<file path="src/rtl/bcd_pkg.sv">
// Shared definitions for the serial packed-BCD adder/subtractor.
//   BCD_W      : bits per BCD digit
//   state_t    : control FSM states (IDLE, RUN, DONE)
//   nines_comp : 9 - digit, used to turn subtraction into addition
//   is_bcd     : 1 when a nibble is a legal decimal digit (0..9)
package bcd_pkg;

    localparam int BCD_W = 4;

    typedef enum logic [1:0] {
        IDLE,
        RUN,
        DONE
    } state_t;

    // Non-BCD inputs wrap modulo 16; the result stays X-free.
    function automatic logic [BCD_W-1:0] nines_comp(input logic [BCD_W-1:0] digit);
        return 4'd9 - digit;
    endfunction

    function automatic logic is_bcd(input logic [BCD_W-1:0] digit);
        return (digit <= 4'd9);
    endfunction

endpackage

</file>
<file path="src/rtl/bcd_digit_cell.sv">
// Combinational single-digit decimal adder.
//   a_d   : first operand digit
//   bd    : second operand digit (already nines-complemented for subtract)
//   c     : carry-in
//   digit : decimal sum digit
//   carry : decimal carry-out
module bcd_digit_cell
    import bcd_pkg::*;
(
    input  logic [BCD_W-1:0] a_d,
    input  logic [BCD_W-1:0] bd,
    input  logic             c,
    output logic [BCD_W-1:0] digit,
    output logic             carry
);

    logic [BCD_W:0] s;
    logic [BCD_W:0] s_adj;

    // Five bits wide so 15+15+1 from non-BCD nibbles cannot overflow.
    assign s     = {1'b0, a_d} + {1'b0, bd} + {{BCD_W{1'b0}}, c};
    assign s_adj = s + 5'd6;

    always_comb begin
        digit = s[BCD_W-1:0];
        carry = 1'b0;
        if (s > 5'd9) begin
            digit = s_adj[BCD_W-1:0];
            carry = 1'b1;
        end
    end

endmodule

</file>
<file path="src/rtl/bcd_serial_addsub.sv">
// N-digit packed-BCD adder/subtractor, one digit per clock, LSD first.
// Optional build macro: BCD_CHECK_EN (flags non-BCD operand nibbles on err).
//   clk, rst            : clock, synchronous active-high reset
//   in_valid/in_ready   : operand handshake (a, b, sub, cin)
//   a, b                : packed BCD operands, digit 0 in bits [3:0]
//   sub                 : 0 = a + b, 1 = a - b
//   cin                 : add carry-in / subtract borrow-in
//   out_valid/out_ready : result handshake (sum, cout, err)
//   sum                 : packed BCD result (modulo 10^DIGITS)
//   cout                : add carry-out / subtract 1 = no borrow
//   busy                : FSM not in IDLE
//   err                 : non-BCD nibble seen at acceptance
module bcd_serial_addsub
    import bcd_pkg::*;
#(
    parameter int DIGITS = 4
) (
    input  logic                    clk,
    input  logic                    rst,
    input  logic                    in_valid,
    output logic                    in_ready,
    input  logic [BCD_W*DIGITS-1:0] a,
    input  logic [BCD_W*DIGITS-1:0] b,
    input  logic                    sub,
    input  logic                    cin,
    output logic                    out_valid,
    input  logic                    out_ready,
    output logic [BCD_W*DIGITS-1:0] sum,
    output logic                    cout,
    output logic                    busy,
    output logic                    err
);

    localparam int W     = BCD_W * DIGITS;
    localparam int IDX_W = (DIGITS > 1) ? $clog2(DIGITS) : 1;
    localparam logic [IDX_W-1:0] LAST_IDX = IDX_W'(DIGITS - 1);

    state_t           state;
    state_t           state_nxt;
    logic [W-1:0]     a_r;
    logic [W-1:0]     b_r;
    logic [W-1:0]     sum_r;
    logic             sub_r;
    logic             carry_r;
    logic             cout_r;
    logic [IDX_W-1:0] idx;

    logic [BCD_W-1:0] a_d;
    logic [BCD_W-1:0] b_d;
    logic [BCD_W-1:0] bd;
    logic [BCD_W-1:0] digit;
    logic             digit_carry;
    logic             accept;
    logic             take;

    assign in_ready  = (state == IDLE) && !rst;
    assign out_valid = (state == DONE);
    assign busy      = (state != IDLE);
    assign sum       = sum_r;
    assign cout      = cout_r;

    assign accept = in_valid && in_ready;
    assign take   = out_valid && out_ready;

    assign a_d = a_r[idx*BCD_W +: BCD_W];
    assign b_d = b_r[idx*BCD_W +: BCD_W];
    assign bd  = sub_r ? nines_comp(b_d) : b_d;

    bcd_digit_cell u_cell (
        .a_d   (a_d),
        .bd    (bd),
        .c     (carry_r),
        .digit (digit),
        .carry (digit_carry)
    );

    always_comb begin
        state_nxt = state;
        case (state)
            IDLE:    if (accept) state_nxt = RUN;
            RUN:     if (idx == LAST_IDX) state_nxt = DONE;
            DONE:    if (take) state_nxt = IDLE;
            default: state_nxt = IDLE;
        endcase
    end

    always_ff @(posedge clk) begin
        if (rst) begin
            state   <= IDLE;
            a_r     <= '0;
            b_r     <= '0;
            sum_r   <= '0;
            sub_r   <= 1'b0;
            carry_r <= 1'b0;
            cout_r  <= 1'b0;
            idx     <= '0;
        end else begin
            state <= state_nxt;
            case (state)
                IDLE: begin
                    if (accept) begin
                        a_r     <= a;
                        b_r     <= b;
                        sub_r   <= sub;
                        // Subtract is a + (nines complement of b) + 1 - borrow.
                        carry_r <= sub ? !cin : cin;
                        idx     <= '0;
                    end
                end
                RUN: begin
                    sum_r[idx*BCD_W +: BCD_W] <= digit;
                    carry_r <= digit_carry;
                    idx     <= idx + 1'b1;
                    if (idx == LAST_IDX) cout_r <= digit_carry;
                end
                default: ;
            endcase
        end
    end

`ifdef BCD_CHECK_EN
    logic operands_bad;
    logic err_r;

    always_comb begin
        operands_bad = 1'b0;
        for (int unsigned i = 0; i < DIGITS; i++) begin
            if (!is_bcd(a[i*BCD_W +: BCD_W]) || !is_bcd(b[i*BCD_W +: BCD_W]))
                operands_bad = 1'b1;
        end
    end

    always_ff @(posedge clk) begin
        if (rst) begin
            err_r <= 1'b0;
        end else if (accept) begin
            err_r <= operands_bad;
        end
    end

    assign err = err_r;
`else
    assign err = 1'b0;
`endif

endmodule

</file>
<file path="config.mk">
export PLATFORM = ihp-sg13g2
export DESIGN_NAME = bcd_serial_addsub
export DESIGN_NICKNAME = d
export VERILOG_FILES = /design/src/rtl/bcd_pkg.sv /design/src/rtl/bcd_digit_cell.sv /design/src/rtl/bcd_serial_addsub.sv
export SDC_FILE = /design/constraint.sdc
export NUM_CORES = 1
export LEC_CHECK = 0
export ABC_AREA = 1
export BUFFER_PORTS_ARGS = -buffer_cell sg13g2_buf_1
export CAP_MARGIN = 40
export CORE_MARGIN = 20
export CORE_UTILIZATION = 45
export DETAILED_ROUTE_END_ITERATION = 12
export GPL_TIMING_DRIVEN = 0
export PLACE_DENSITY = 0.74
export SETUP_SLACK_MARGIN = 0.3
export SLEW_MARGIN = 10
export SYNTH_ARGS = -nofsm -noshare
export SYNTH_HDL_FRONTEND = slang
export SYNTH_SLANG_ARGS = --single-unit
</file>
<file path="constraint.sdc">
create_clock -name clk -period 2.3 [get_ports clk]
set_input_delay 0.115 -clock clk [delete_from_list [all_inputs] [get_ports clk]]
set_output_delay 0.115 -clock clk [all_outputs]
set_load 0.05 [all_outputs]
</file>
After elaboration in Yosys (flattened, before gate mapping)
Index checks and enable logic that the tools add are counted.

Register bits: 55. Input bits: 38. Logic and storage cells: 50.

Add/sub/neg operators: 6. Order comparisons: 1. Eq/ne operators: 6. Shifts and indexed selects: 4. Multiplexer cells: 13. Reduce and logical (&&, ||, !) cells: 12.

Operators with widths (number): $neg 4->34 (1); $shift 4x34->16 const A (1); $shiftx 4x34->16 (1); $shiftx 16x5->4 (2); $bwmux 16 (1); $mux 2 (4); $mux 4 (2); $pmux 2 s3 (1); $reduce_and 2->1 (3); $add 4x4->5 (1); $add 5x1->5 (1); $gt 5x4->1 const B (1); $add 4x3->4 const B (1); $eq 2x2->1 const B (2); $ne 2x2->1 const B (2); $pmux 2 s2 (1); $reduce_bool 2->1 (2); $sub 4x4->4 const A (1); $logic_and 1x1->1 (3); $mux 1 (3); $reduce_and 3->1 (1); $add 2x1->2 const B (1); $eq 2x1->1 const B (1); $logic_not 1->1 (2); other kinds (3) (3).

Depth between registers and ports, before layout
Gate-level depths: netlist of the first run.

Depth in word-level cells: 9. Mapped depth: 21.

By module
Synthesis of the first run repeated with hierarchy kept, for this count alone.

Cell total of the unflattened synthesis: 345. Area, all modules: 5196.2 um^2.

By module, submodules not included: bcd_serial_addsub (times used 1, cells an instance 308, area each 4837.0 um^2, sequential area each 2694.4 um^2); bcd_digit_cell (times used 1, cells an instance 37, area each 359.3 um^2, sequential area each 0.0 um^2).

Least setup slack after synthesis of the first run
No wires, ideal clock.

Path kind: register -> register. Start: reg idx[1]. End: reg sum_r[13] (netlist: sum[13]). Data arrival time: 1474 ps. Data required time: 2171 ps. Slack: 698 ps. Stages on the path, launching flop included: 15. Buffers on the path: 0. Cell sequence: dfrbpq_1 > inv_1 > nor2_2 > nand2_1 > o21ai_1 > nor2_2 > nor2_2 > xor2_1 > xnor2_1 > xnor2_1 > nand2b_1 > nand2_2 > nand2_2 > xor2_1 > a21oi_1.

Word-level cells in the longest chain between the ends: 9. Elaborated cells on any way between the ends: 13.

RTL lines: start: declaration (line bcd_serial_addsub.sv:46) `logic [IDX_W-1:0] idx;`; start signal: assignment (line bcd_serial_addsub.sv:113) `idx <= idx + 1'b1;`; $shiftx 16x5->4 (line bcd_serial_addsub.sv:66) `assign b_d = b_r[idx*BCD_W +: BCD_W];`; $sub 4x4->4 (line bcd_pkg.sv:18) `return 4'd9 - digit;`; $mux 4 (line bcd_serial_addsub.sv:67) `assign bd = sub_r ? nines_comp(b_d) : b_d;`; $add 4x4->5 (line bcd_digit_cell.sv:21) `assign s = {1'b0, a_d} + {1'b0, bd} + {{BCD_W{1'b0}}, c};`; $add 5x1->5 (line bcd_digit_cell.sv:21); $add 4x3->4 / $gt 5x4->1 (equally long branches) (line bcd_digit_cell.sv:22, bcd_digit_cell.sv:27); $mux 4 (line bcd_digit_cell.sv:27) `if (s > 5'd9) begin`; $shiftx 4x34->16 (line bcd_serial_addsub.sv:111) `sum_r[idx*BCD_W +: BCD_W] <= digit;`; $bwmux 16 * (line bcd_serial_addsub.sv:111); end signal: indexed assignment (line bcd_serial_addsub.sv:111); end: declaration (line bcd_serial_addsub.sv:42) `logic [W-1:0] sum_r;`.

Every way passes the cells marked *; elsewhere a longest branch is shown, timed or not. A chain may end at the register's enable or synchronous reset.

Worst setup path after layout of the first run
Start: reg idx[0]. End: reg sum_r[13] (netlist: sum[13]).

Same word-level chain as after synthesis.

==> results of run 1 <==
## power by group through the flow
stage	sequential, W	combinational (W)	clock (W)
detailed placement	0.00141	0.000319	0
global route	0.00140	0.000377	0.000393
global placement	0.00141	0.000306	0
floorplan	0.00143	0.000208	0
finish	0.00139	0.000342	0.000352
CTS	0.00139	0.000320	0.000365
## synth_stat cells (7+ instances only)
| cell | count | share of area, % |
|---|---|---|
| inv_1 | 49 | 5.2 |
| nor2_2 | 8 | 1.7 |
| a22oi_1 | 7 | 1.5 |
| dfrbpq_1 | 55 | 53 |
| a21oi_1 | 34 | 6.1 |
| nor2b_1 | 10 | 1.8 |
| buf_1 | 12 | 1.7 |
| nand2_2 | 7 | 1.5 |
| o21ai_1 | 54 | 9.6 |
| nand2_1 | 27 | 3.8 |
| nand3_1 | 25 | 4.5 |
| nor2_1 | 16 | 2.3 |
## cell type report
class | instances | area (um2)
fill | 619 | 4550
sequential | 55 | 2700
multi-input combinational | 209 | 1930
clock inverter | 1 | 5.44
clock buffer | 9 | 131
timing repair buffer | 86 | 639
tie | 56 | 406
buffer | 15 | 180
inverter | 51 | 285
## state kept, by name (all words and copies together) (netlist names)
name,flops
a_r,16
b_r,16
sum,16
idx,2
state,2
carry_r,1
cout,1
sub_r,1
## cells by family after synthesis
| logic type | share of synthesized area, % |
|---|---|
| AOI/OAI and AO/OA | 17.7 |
| xor gates and xnor gates | 2.85 |
| buffers and inverters | 9.05 |
| DFF | 52.9 |
| other | 0.285 |
| and+or+nand+nor | 17.2 |
## what timing repair did
action                                  4_1_cts  5_1_grt
hold buffers                                  0        1
hold endpoints to repair                      0        1
endpoints found under the setup margin        0       12
setup buffers                                 0       15
resized for setup                             0        6
## worst min-delay path: cells and delay by family
family,cells,cell delay (ps)
AO/OA/AOI/OAI,1,50
buffers and inverters,2,80
## through the flow
| step | util (%) | setup slack [ps] | hold slack (ps) | power (W) | area [um2] |
|---|---|---|---|---|---|
| floorplan | - | 698 | 226 | 0.00164 | 5480 |
| global placement | 54.4 | 372 | 280 | 0.00172 | 5890 |
| detailed placement | 55.3 | 334 | 271 | 0.00173 | 5990 |
| CTS | 56.6 | 307 | 5.72 | 0.00208 | 6130 |
| global route | 58.0 | 259 | 17.5 | 0.00217 | 6280 |
| finish | 58.0 | 446 | 35.8 | 0.00209 | 6280 |
## per-layer routing
metal,vias up,share of wire (%),GRT usage [%]
Metal5,-,0,0
Metal4,0,2.3,0
Metal3,48,42,10.1
Metal2,1064,56,17.3
Metal1,1365,-,-
## worst min-delay path by stage
stage | startpoint | endpoint | slack [ps] | cells past startpoint
detailed placement | rst | idx[0]$_SDFFE_PP0P_ | 270 | 2
finish | a[3] | a_r[3]$_SDFFE_PP0P_ | 40 | 3
floorplan | a[0] | a_r[0]$_SDFFE_PP0P_ | 230 | 2
global placement | a_r[12]$_SDFFE_PP0P_ | a_r[12]$_SDFFE_PP0P_ | 280 | 2
CTS | rst | idx[0]$_SDFFE_PP0P_ | 6 | 2
global route | a[3] | a_r[3]$_SDFFE_PP0P_ | 20 | 3
==> qor.yml, run 1 <==
worstSetupEndpoint: "sum[13]$_SDFFE_PP0P_"
dr_wl_metal4_um: 235
post-route-period-util_pct: 80.6
dieArea_um2: 21400
mostFrequentLayoutCell: "buf_1"
yosysSeqAreaShare_pct: 52.9
crit_chain: "buf_16 -> nor2_2 -> buf_1 -> nand2_1 -> o21ai_1 -> nor3_2 -> xor2_1 -> xnor2_1 -> nand2_1 -> nand2_1 -> nand2_1 -> nand2_1 -> inv_2 -> nand2_2 -> xor2_1 -> buf_2 -> a21oi_1"
drv_fanout: 0
rsz0062_at_grt: "false"
worst_setup_path_end_kind: "flip-flop"
slowest_delay_ps: 210
syn_inst: 332
critical_path.startpoint_type: "flip-flop"
r2r_slack_ps: 450
nets: 521
wl_metal2_um: 5750
grt_pass1_wl_um: 15800
synth_ff_type: "dfrbpq_1"
layout_common_cells: "94 x buf_1, 55 x tiehi, 54 x o21ai_1"
worstSkewPairLatency_ps: 240
worstHoldPathType: "input port to flip-flop"
worst_pin_slew_ps: 244
ff2ff_path_depth: 17
core_area_um2: 10800
finalHoldViolCount: 0
clockPowerShare_pct: 16.9
seq_power_share_pct: 66.7
crit_start: "idx[0]$_SDFFE_PP0P_"
status: "finished, final reports clean"
tritoncts: "done"
hpwlAfterDp_um: 8150
yosysUniqueCellTypes: 24
p_per_area_nw_per_um2: 333
gp_congestion: 0.503
wirelength_um: 10300
grt_pass1_vias: 2540
drt_iter0_markers: 127
slew_violations: 0
drc: 0
pwr-share-comb_pct: 16.4
r2r_end: "sum[13]$_SDFFE_PP0P_"
reg2reg_from: "idx[0]$_SDFFE_PP0P_"
viasPerCell: 5.14
antenna_found_initial: 0
avgRoutedWirePerCell_um: 21.4
ys_ff_latch: 55
cts_made_buffers: 9
fmax_mhz: 540
dr_wl_metal3_um: 4320
die_y_um: 146
cp_top_family: "simple AND/OR/NAND/NOR gates"
vias: 2477
crit_path_frequent_cell: "nand2_1"
place_inst: 456
internal_power_w: 0.00164
arrival_ps: 1970
first_pass_iters: 4
tap-cell-count: 0
cts_num_sinks: 55
grt_max_degree: 9
netlist_area_um2: 5090
clockRootBuffer: "buf_4"
start_util_pct: 47.0
cts_buffer_depth: 2
row_count: 27
syn_area_per_cell_um2: 15.3
htree_levels: 3
clkTransAtPathRegs_ps: 50
antenna_cells: 0
fin_skew_ps: 5.90
switching_share_pct: 21.5
finalSetupTns_ps: 0
maxSlewHeadroom_pct: 90.3
crit_required_ps: 2420
die_w_um: 146
grtUsageTotal_pct: 6.62
pin_count: 59
ant_nets: 0
path_buf_inv: 4
grt_overflow_total: 0
p_leak_nw: 307
worst-path-max-fanout: 8
stdcell_count: 482
slowest_stage: "dfrbpq_2"
p_switching_w: 0.000449
syn2layout_area_growth_pct: 23.3
critPathKind: "flip-flop to flip-flop"
drive_above_1_share_pct: 7.88
setup_violations: 0
period_minus_slack_ps: 1850
yosysWarningCount: 1
maxCapViolCount: 0
cp.depth: 17
ir_drop_uv: 2990
io_buffers: 56
(Power assumes the default switching activity.)
==> run 2, diff against run 1 <==
--- a/config.mk
+++ b/config.mk
@@ -12,7 +12,7 @@
 export CORE_UTILIZATION = 45
 export DETAILED_ROUTE_END_ITERATION = 12
 export GPL_TIMING_DRIVEN = 0
-export PLACE_DENSITY = 0.74
+export PLACE_DENSITY = 0.77
 export SETUP_SLACK_MARGIN = 0.3
 export SLEW_MARGIN = 10
 export SYNTH_ARGS = -nofsm -noshare
==> constraint.sdc (replaced) <==
create_clock -name clk -period 1.65 [get_ports clk]
set_input_delay 0.0825 -clock clk [delete_from_list [all_inputs] [get_ports clk]]
set_output_delay 0.0825 -clock clk [all_outputs]
set_load 0.05 [all_outputs]
==> qor.yml, run 2 (synthesis gave the netlist of run 1 again) <==
slew_violations: 0
worst-path-max-fanout: 8
crit_path_frequent_cell: "buf_1"
wirelength_um: 11200
row_count: 27
p_total_w: 0.00306
fmax_mhz: 523
r2r_slack_ps: -260
cts_buffer_depth: 2
r2r_end: "sum[15]$_SDFFE_PP0P_"
ff2ff_path_depth: 18
violations: "negative setup slack"
worstHoldPathType: "input port to flip-flop"
crit_required_ps: 1770
drt_iter0_markers: 107
grtUsageTotal_pct: 7.07
drc: 0
viasPerCell: 5.37
cts_made_buffers: 9
crit_chain: "buf_16 -> nor2_2 -> buf_2 -> nand2_1 -> o21ai_1 -> nor2_2 -> nand3_1 -> a21oi_2 -> o21ai_1 -> nand2_2 -> buf_1 -> nand3_1 -> nand2_2 -> buf_1 -> buf_1 -> a21oi_1 -> nand2b_2 -> a21oi_2"
place_inst: 456
reg2reg_from: "idx[0]$_SDFFE_PP0P_"
critPathKind: "flip-flop to flip-flop"
tap-cell-count: 0
grt_max_degree: 9
rsz0062_at_grt: "true"
holdPathEnd: "a_r[14]$_SDFFE_PP0P_"
stdcell_count: 512
start_util_pct: 47.0
grt_overflow_total: 0
post-route-worst-setup-slack_ps: -261
ir_drop_uv: 4390
whs_ps: 12.0
maxSlewHeadroom_pct: 89.9
maxCapViolCount: 0
slowest_stage: "dfrbpq_2"
nets: 546
worst_setup_path_end_kind: "flip-flop"
ant_nets: 0
drv_fanout: 0
vias: 2751
first_pass_iters: 4
status: "finished, violations left"
die_y_um: 146
htree_levels: 3
hold_depth: 3
antenna_found_initial: 0
pin_count: 59
post-route-period-util_pct: 116
clkTransAtPathRegs_ps: 60
slowest_delay_ps: 210
setup_violations: 14
critical_path.startpoint_type: "flip-flop"
die_w_um: 146
finalSetupTns_ps: -3360
p_per_area_nw_per_um2: 456
mostFrequentLayoutCell: "buf_1"
tritoncts: "done"
avgRoutedWirePerCell_um: 21.8
gp_congestion: 0.513
layout_common_cells: "110 x buf_1, 55 x tiehi, 54 x o21ai_1"
fin_skew_ps: 6.35
period_minus_slack_ps: 1910
io_buffers: 56
syn2layout_area_growth_pct: 31.9
dieArea_um2: 21400
drive_above_1_share_pct: 13.7
worst_pin_slew_ps: 254
fillCellCount: 573
core_area_um2: 10800
hpwlAfterDp_um: 8280
arrival_ps: 2030
antenna_cells: 0
grt_pass1_vias: 2653
worstSkewPairLatency_ps: 240
grt_pass1_wl_um: 17000
cts_num_sinks: 55
p_leak_nw: 292
clockRootBuffer: "buf_4"
finalHoldViolCount: 0
min_from: "a[14]"
## run 2: changes by cell type in the layout (fill, tap and decap cells not counted), moves of 8 or more
cell | before | now
nand2_1 | 27 | 19
a21oi_1 | 33 | 23
buf_1 | 94 | 110
dlygate4sd3_1 | 1 | 9
a21oi_2 | 1 | 11
nand2_2 | 7 | 15
## run 2: timing repair
item	CTS	global route
endpoints found under the setup margin	21	43
hold endpoints to repair	4	5
hold buffers	4	5
pin swaps	13	16
resized for setup	13	19
setup buffers	20	12
## run 2: area by class of cell
cell class	count	area [um2]	area share, %
repair buffers	111	922	13.7
plain buffers	15	181	2.70
inverters	51	287	4.27
tie cells	56	406	6.05
flip-flops and latches	55	2700	40.2
clock buffers	14	167	2.49
clock inverters	1	5.44	0.0811
multi-input cells	209	2050	30.5
## run 2: report_power, final
part | switching [W] | internal, W | total [W]
clock | 0.000294 | 0.000237 | 0.000532
combinational | 0.000358 | 0.000228 | 0.000587
sequential | 0.0000324 | 0.00191 | 0.00194
total | 0.000685 | 0.00238 | 0.00306
## run 2: worst max-delay path by stage
stage                                 to  slack (ps)  cells after the start                start
floorplan           sum[13]$_SDFFE_PP0P_          90                     14  idx[0]$_SDFFE_PP0P_
global placement     sum[1]$_SDFFE_PP0P_        -210                     14  idx[0]$_SDFFE_PP0P_
detailed placement   sum[5]$_SDFFE_PP0P_        -270                     14  idx[0]$_SDFFE_PP0P_
CTS                  sum[5]$_SDFFE_PP0P_        -180                     14  idx[0]$_SDFFE_PP0P_
global route        sum[14]$_SDFFE_PP0P_        -370                     19  idx[0]$_SDFFE_PP0P_
finish              sum[15]$_SDFFE_PP0P_        -260                     18  idx[0]$_SDFFE_PP0P_
## run 2: through the flow
stage | area (um2) | utilization (%) | setup slack, ps
3_5_place_dp | 6000 | 55.5 | -275
4_1_cts | 6460 | 59.6 | -183
6_report | 6710 | 62.0 | -261
2_1_floorplan | 5500 | - | 88.9
5_1_grt | 6710 | 62.0 | -374
3_3_place_gp | 5900 | 54.5 | -215
## run 2: worst max-delay path: cells and delay by family (launching register included)
kind                   cells  cell delay, ps
and+or+nand+nor            8             760
AOI/OAI and AO/OA          5             420
buffers and inverters      5             400
DFF                        1             210
## run 2: routing by layer
metal | wire, um | track usage (%)
Metal5 | 0 | 0
Metal4 | 722 | 0.151
Metal3 | 4430 | 9.89
Metal2 | 6010 | 19.5
==> run 3, diff against run 2 <==
--- a/config.mk
+++ b/config.mk
@@ -5,14 +5,14 @@
 export SDC_FILE = /design/constraint.sdc
 export NUM_CORES = 1
 export LEC_CHECK = 0
-export ABC_AREA = 1
 export BUFFER_PORTS_ARGS = -buffer_cell sg13g2_buf_1
 export CAP_MARGIN = 40
 export CORE_MARGIN = 20
 export CORE_UTILIZATION = 45
+export CTS_CLUSTER_SIZE = 8
 export DETAILED_ROUTE_END_ITERATION = 12
 export GPL_TIMING_DRIVEN = 0
-export PLACE_DENSITY = 0.77
+export PLACE_DENSITY = 0.75
 export SETUP_SLACK_MARGIN = 0.3
 export SLEW_MARGIN = 10
 export SYNTH_ARGS = -nofsm -noshare
==> qor.yml, run 3 <==
reg2reg_from: "idx[0]$_SDFFE_PP0P_"
dr_wl_metal4_um: 994
dieArea_um2: 24100
r2r_slack_ps: -370
setup_violations: 14
clockRootBuffer: "buf_4"
drc: 0
seq_power_share_pct: 61.3
violations: "negative setup slack"
slowest_stage: "mux4_1"
status: "finished, violations left"
synth_area_leaders: "dfrbpq_1 45%, nand2_1 10%, o21ai_1 8.8%"
core_area_um2: 12600
antenna_found_initial: 0
mostFrequentLayoutCell: "buf_1"
worst-path-max-fanout: 7
post-route-period-util_pct: 122
dp_slack_ps: -817
wirelength_um: 14500
syn_inst: 387
worst_setup_path_end_kind: "flip-flop"
fmax_mhz: 496
fin_skew_ps: 6.90
syn_area_per_cell_um2: 15.4
ir_drop_uv: 5210
pin_count: 59
die_w_um: 155
grt_max_degree: 9
clockPowerShare_pct: 17.5
crit_chain: "buf_16 -> buf_16 -> mux4_1 -> xnor2_1 -> buf_2 -> o21ai_1 -> buf_2 -> buf_2 -> a21o_1 -> a21oi_1 -> a221oi_1 -> buf_2 -> or3_2 -> a21oi_2"
p_leak_nw: 333
nets: 638
worstHoldPathType: "input port to flip-flop"
r2r_end: "sum[6]$_SDFFE_PP0P_"
path_buf_inv: 6
synth_common_cells: "84 x nand2_1, 58 x o21ai_1, 55 x dfrbpq_1"
maxCapViolCount: 0
ff2ff_path_depth: 14
slew_violations: 0
dr_wl_metal3_um: 5560
syn2layout_area_growth_pct: 36.2
critPathKind: "flip-flop to flip-flop"
crit_required_ps: 1760
yosysSeqAreaShare_pct: 45.1
cts_made_buffers: 9
viasPerCell: 5.88
synth_top_area_share_pct: 45.1
synth_ff_type: "dfrbpq_1"
worstSetupEndpoint: "sum[6]$_SDFFE_PP0P_"
htree_levels: 3
vias: 3560
antenna_cells: 0
grtUsageTotal_pct: 8.11
layout_common_cells: "120 x buf_1, 82 x nand2_1, 58 x o21ai_1"
drv_fanout: 0
fillCellCount: 606
rsz0062_at_grt: "true"
drt_iter0_markers: 210
tritoncts: "done"
crit_path_frequent_cell: "buf_2"
maxSlewHeadroom_pct: 90.3
clkTransAtPathRegs_ps: 60
worst_pin_slew_ps: 244
finalHoldViolCount: 0
row_count: 29
first_pass_iters: 5
grt_pass1_vias: 3365
die_y_um: 155
yosysMostFrequentCell: "nand2_1"
cts_buffer_depth: 2
netlist_area_um2: 5970
multiInputGateArea_um2: 3060
hpwlAfterDp_um: 10300
arrival_ps: 2130
pwr-share-comb_pct: 21.2
final-seq-area_um2: 2700
worstSkewPairLatency_ps: 230
switching_share_pct: 22.6
wl_metal2_um: 7990
cts_num_sinks: 55
internal_power_w: 0.00243
drive_above_1_share_pct: 12.2
crit_start: "idx[0]$_SDFFE_PP0P_"
ant_nets: 0
start_util_pct: 47.5
tap-cell-count: 0
p_per_area_nw_per_um2: 386
netlist.top_cell.by_area: "dfrbpq_1"
grt_overflow_total: 0
grt_pass1_wl_um: 22200
fin_area_um2: 8130
period_minus_slack_ps: 2020
slowest_delay_ps: 240
ys_ff_latch: 55
avgRoutedWirePerCell_um: 24.0
place_area_um2: 6990
yosysUniqueCellTypes: 33
gp_congestion: 0.522
cp.depth: 14
p_switching_w: 0.000709
io_buffers: 57
critical_path.startpoint_type: "flip-flop"
post-route-worst-setup-slack_ps: -367
yosysWarningCount: 1
cp_top_family: "buffers and inverters"
## run 3: cell types whose count changed after synthesis, sizes merged, moves of 7 or more
cell,previous run,this run
and2,0,7
buf,15,30
inv,51,8
mux4,0,8
nand2,34,84
nand3,25,8
nor3,2,9
## run 3: per-layer routing
metal   share of wire (%)  global-route usage, %
Metal5              0.021                      0
Metal3                 38                   10.9
Metal2                 55                   22.7
Metal4                6.8                  0.384
## run 3: through the flow
stage / cells / total power [W] / utilization [%] / setup TNS (ps) / hold WS [ps]
3_3_place_gp: 498 / 0.00241 / 54.1 / -4370 / 237
3_5_place_dp: 524 / 0.00245 / 55.6 / -10600 / 240
6_report: 605 / 0.00314 / 64.6 / -4530 / 22.8
4_1_cts: 596 / 0.00308 / 63.2 / -2940 / 0.0789
2_1_floorplan: 441 / 0.00230 / - / -1390 / 178
5_1_grt: 605 / 0.00324 / 64.6 / -5560 / 2.40
## run 3: cell type report
cell class | instances | area share (%)
Multi-Input combinational cell | 292 | 37.6
Sequential cell | 55 | 33.2
Timing Repair Buffer | 148 | 18.0
Tie cell | 56 | 5.00
Buffer | 30 | 3.39
Clock buffer | 15 | 2.14
Inverter | 8 | 0.558
Clock inverter | 1 | 0.0670
## run 3: cell families (layout without fill, tap and decap cells)
family | Yosys count | in the layout | synth area share (%)
simple gates | 154 | 154 | 21.6
compound gates | 114 | 114 | 18.4
flops | 55 | 55 | 45.1
buf+inv | 38 | 202 | 5.17
mux | 14 | 14 | 6.93
xor+xnor | 10 | 10 | 2.43
other cells | 2 | 56 | 0.243
## run 3: worst register-to-register path, stage by stage (launching register included)
cell and delay [ps]:
dfrbpq_2 210, buf_16 80, buf_16 70, mux4_1 240
xnor2_1 110, buf_2 120, o21ai_1 70, buf_2 110
buf_2 90, a21o_1 110, a21oi_1 130, a221oi_1 120
buf_2 110, or3_2 230, a21oi_2 80
## run 3: repair_timing
item                                    4_1_cts  5_1_grt
gates resized for setup                      30       22
endpoints found under the setup margin       44       42
setup buffers                                33        6
pin swaps                                    20       17
hold endpoints to repair                     23        3
hold buffers                                 23        3
## run 3: how the worst min path moves through the flow
| stage | from | endpoint | slack [ps] | cells past startpoint |
|---|---|---|---|---|
| floorplan | a[0] | a_r[0]$_SDFFE_PP0P_ | 180 | 2 |
| global route | a[9] | a_r[9]$_SDFFE_PP0P_ | 2 | 3 |
| global placement | a[7] | a_r[7]$_SDFFE_PP0P_ | 240 | 3 |
| detailed placement | a[13] | a_r[13]$_SDFFE_PP0P_ | 240 | 3 |
| finish | a[9] | a_r[9]$_SDFFE_PP0P_ | 20 | 3 |
| CTS | b[8] | b_r[8]$_SDFFE_PP0P_ | 0.08 | 3 |
## run 3: power groups by stage
stage / registers, W / logic (W) / clock network (W)
4_1_cts: 0.00192 / 0.000601 / 0.000562
3_3_place_gp: 0.00195 / 0.000465 / 0
5_1_grt: 0.00192 / 0.000717 / 0.000602
6_report: 0.00192 / 0.000667 / 0.000548
3_5_place_dp: 0.00195 / 0.000499 / 0
2_1_floorplan: 0.00196 / 0.000339 / 0
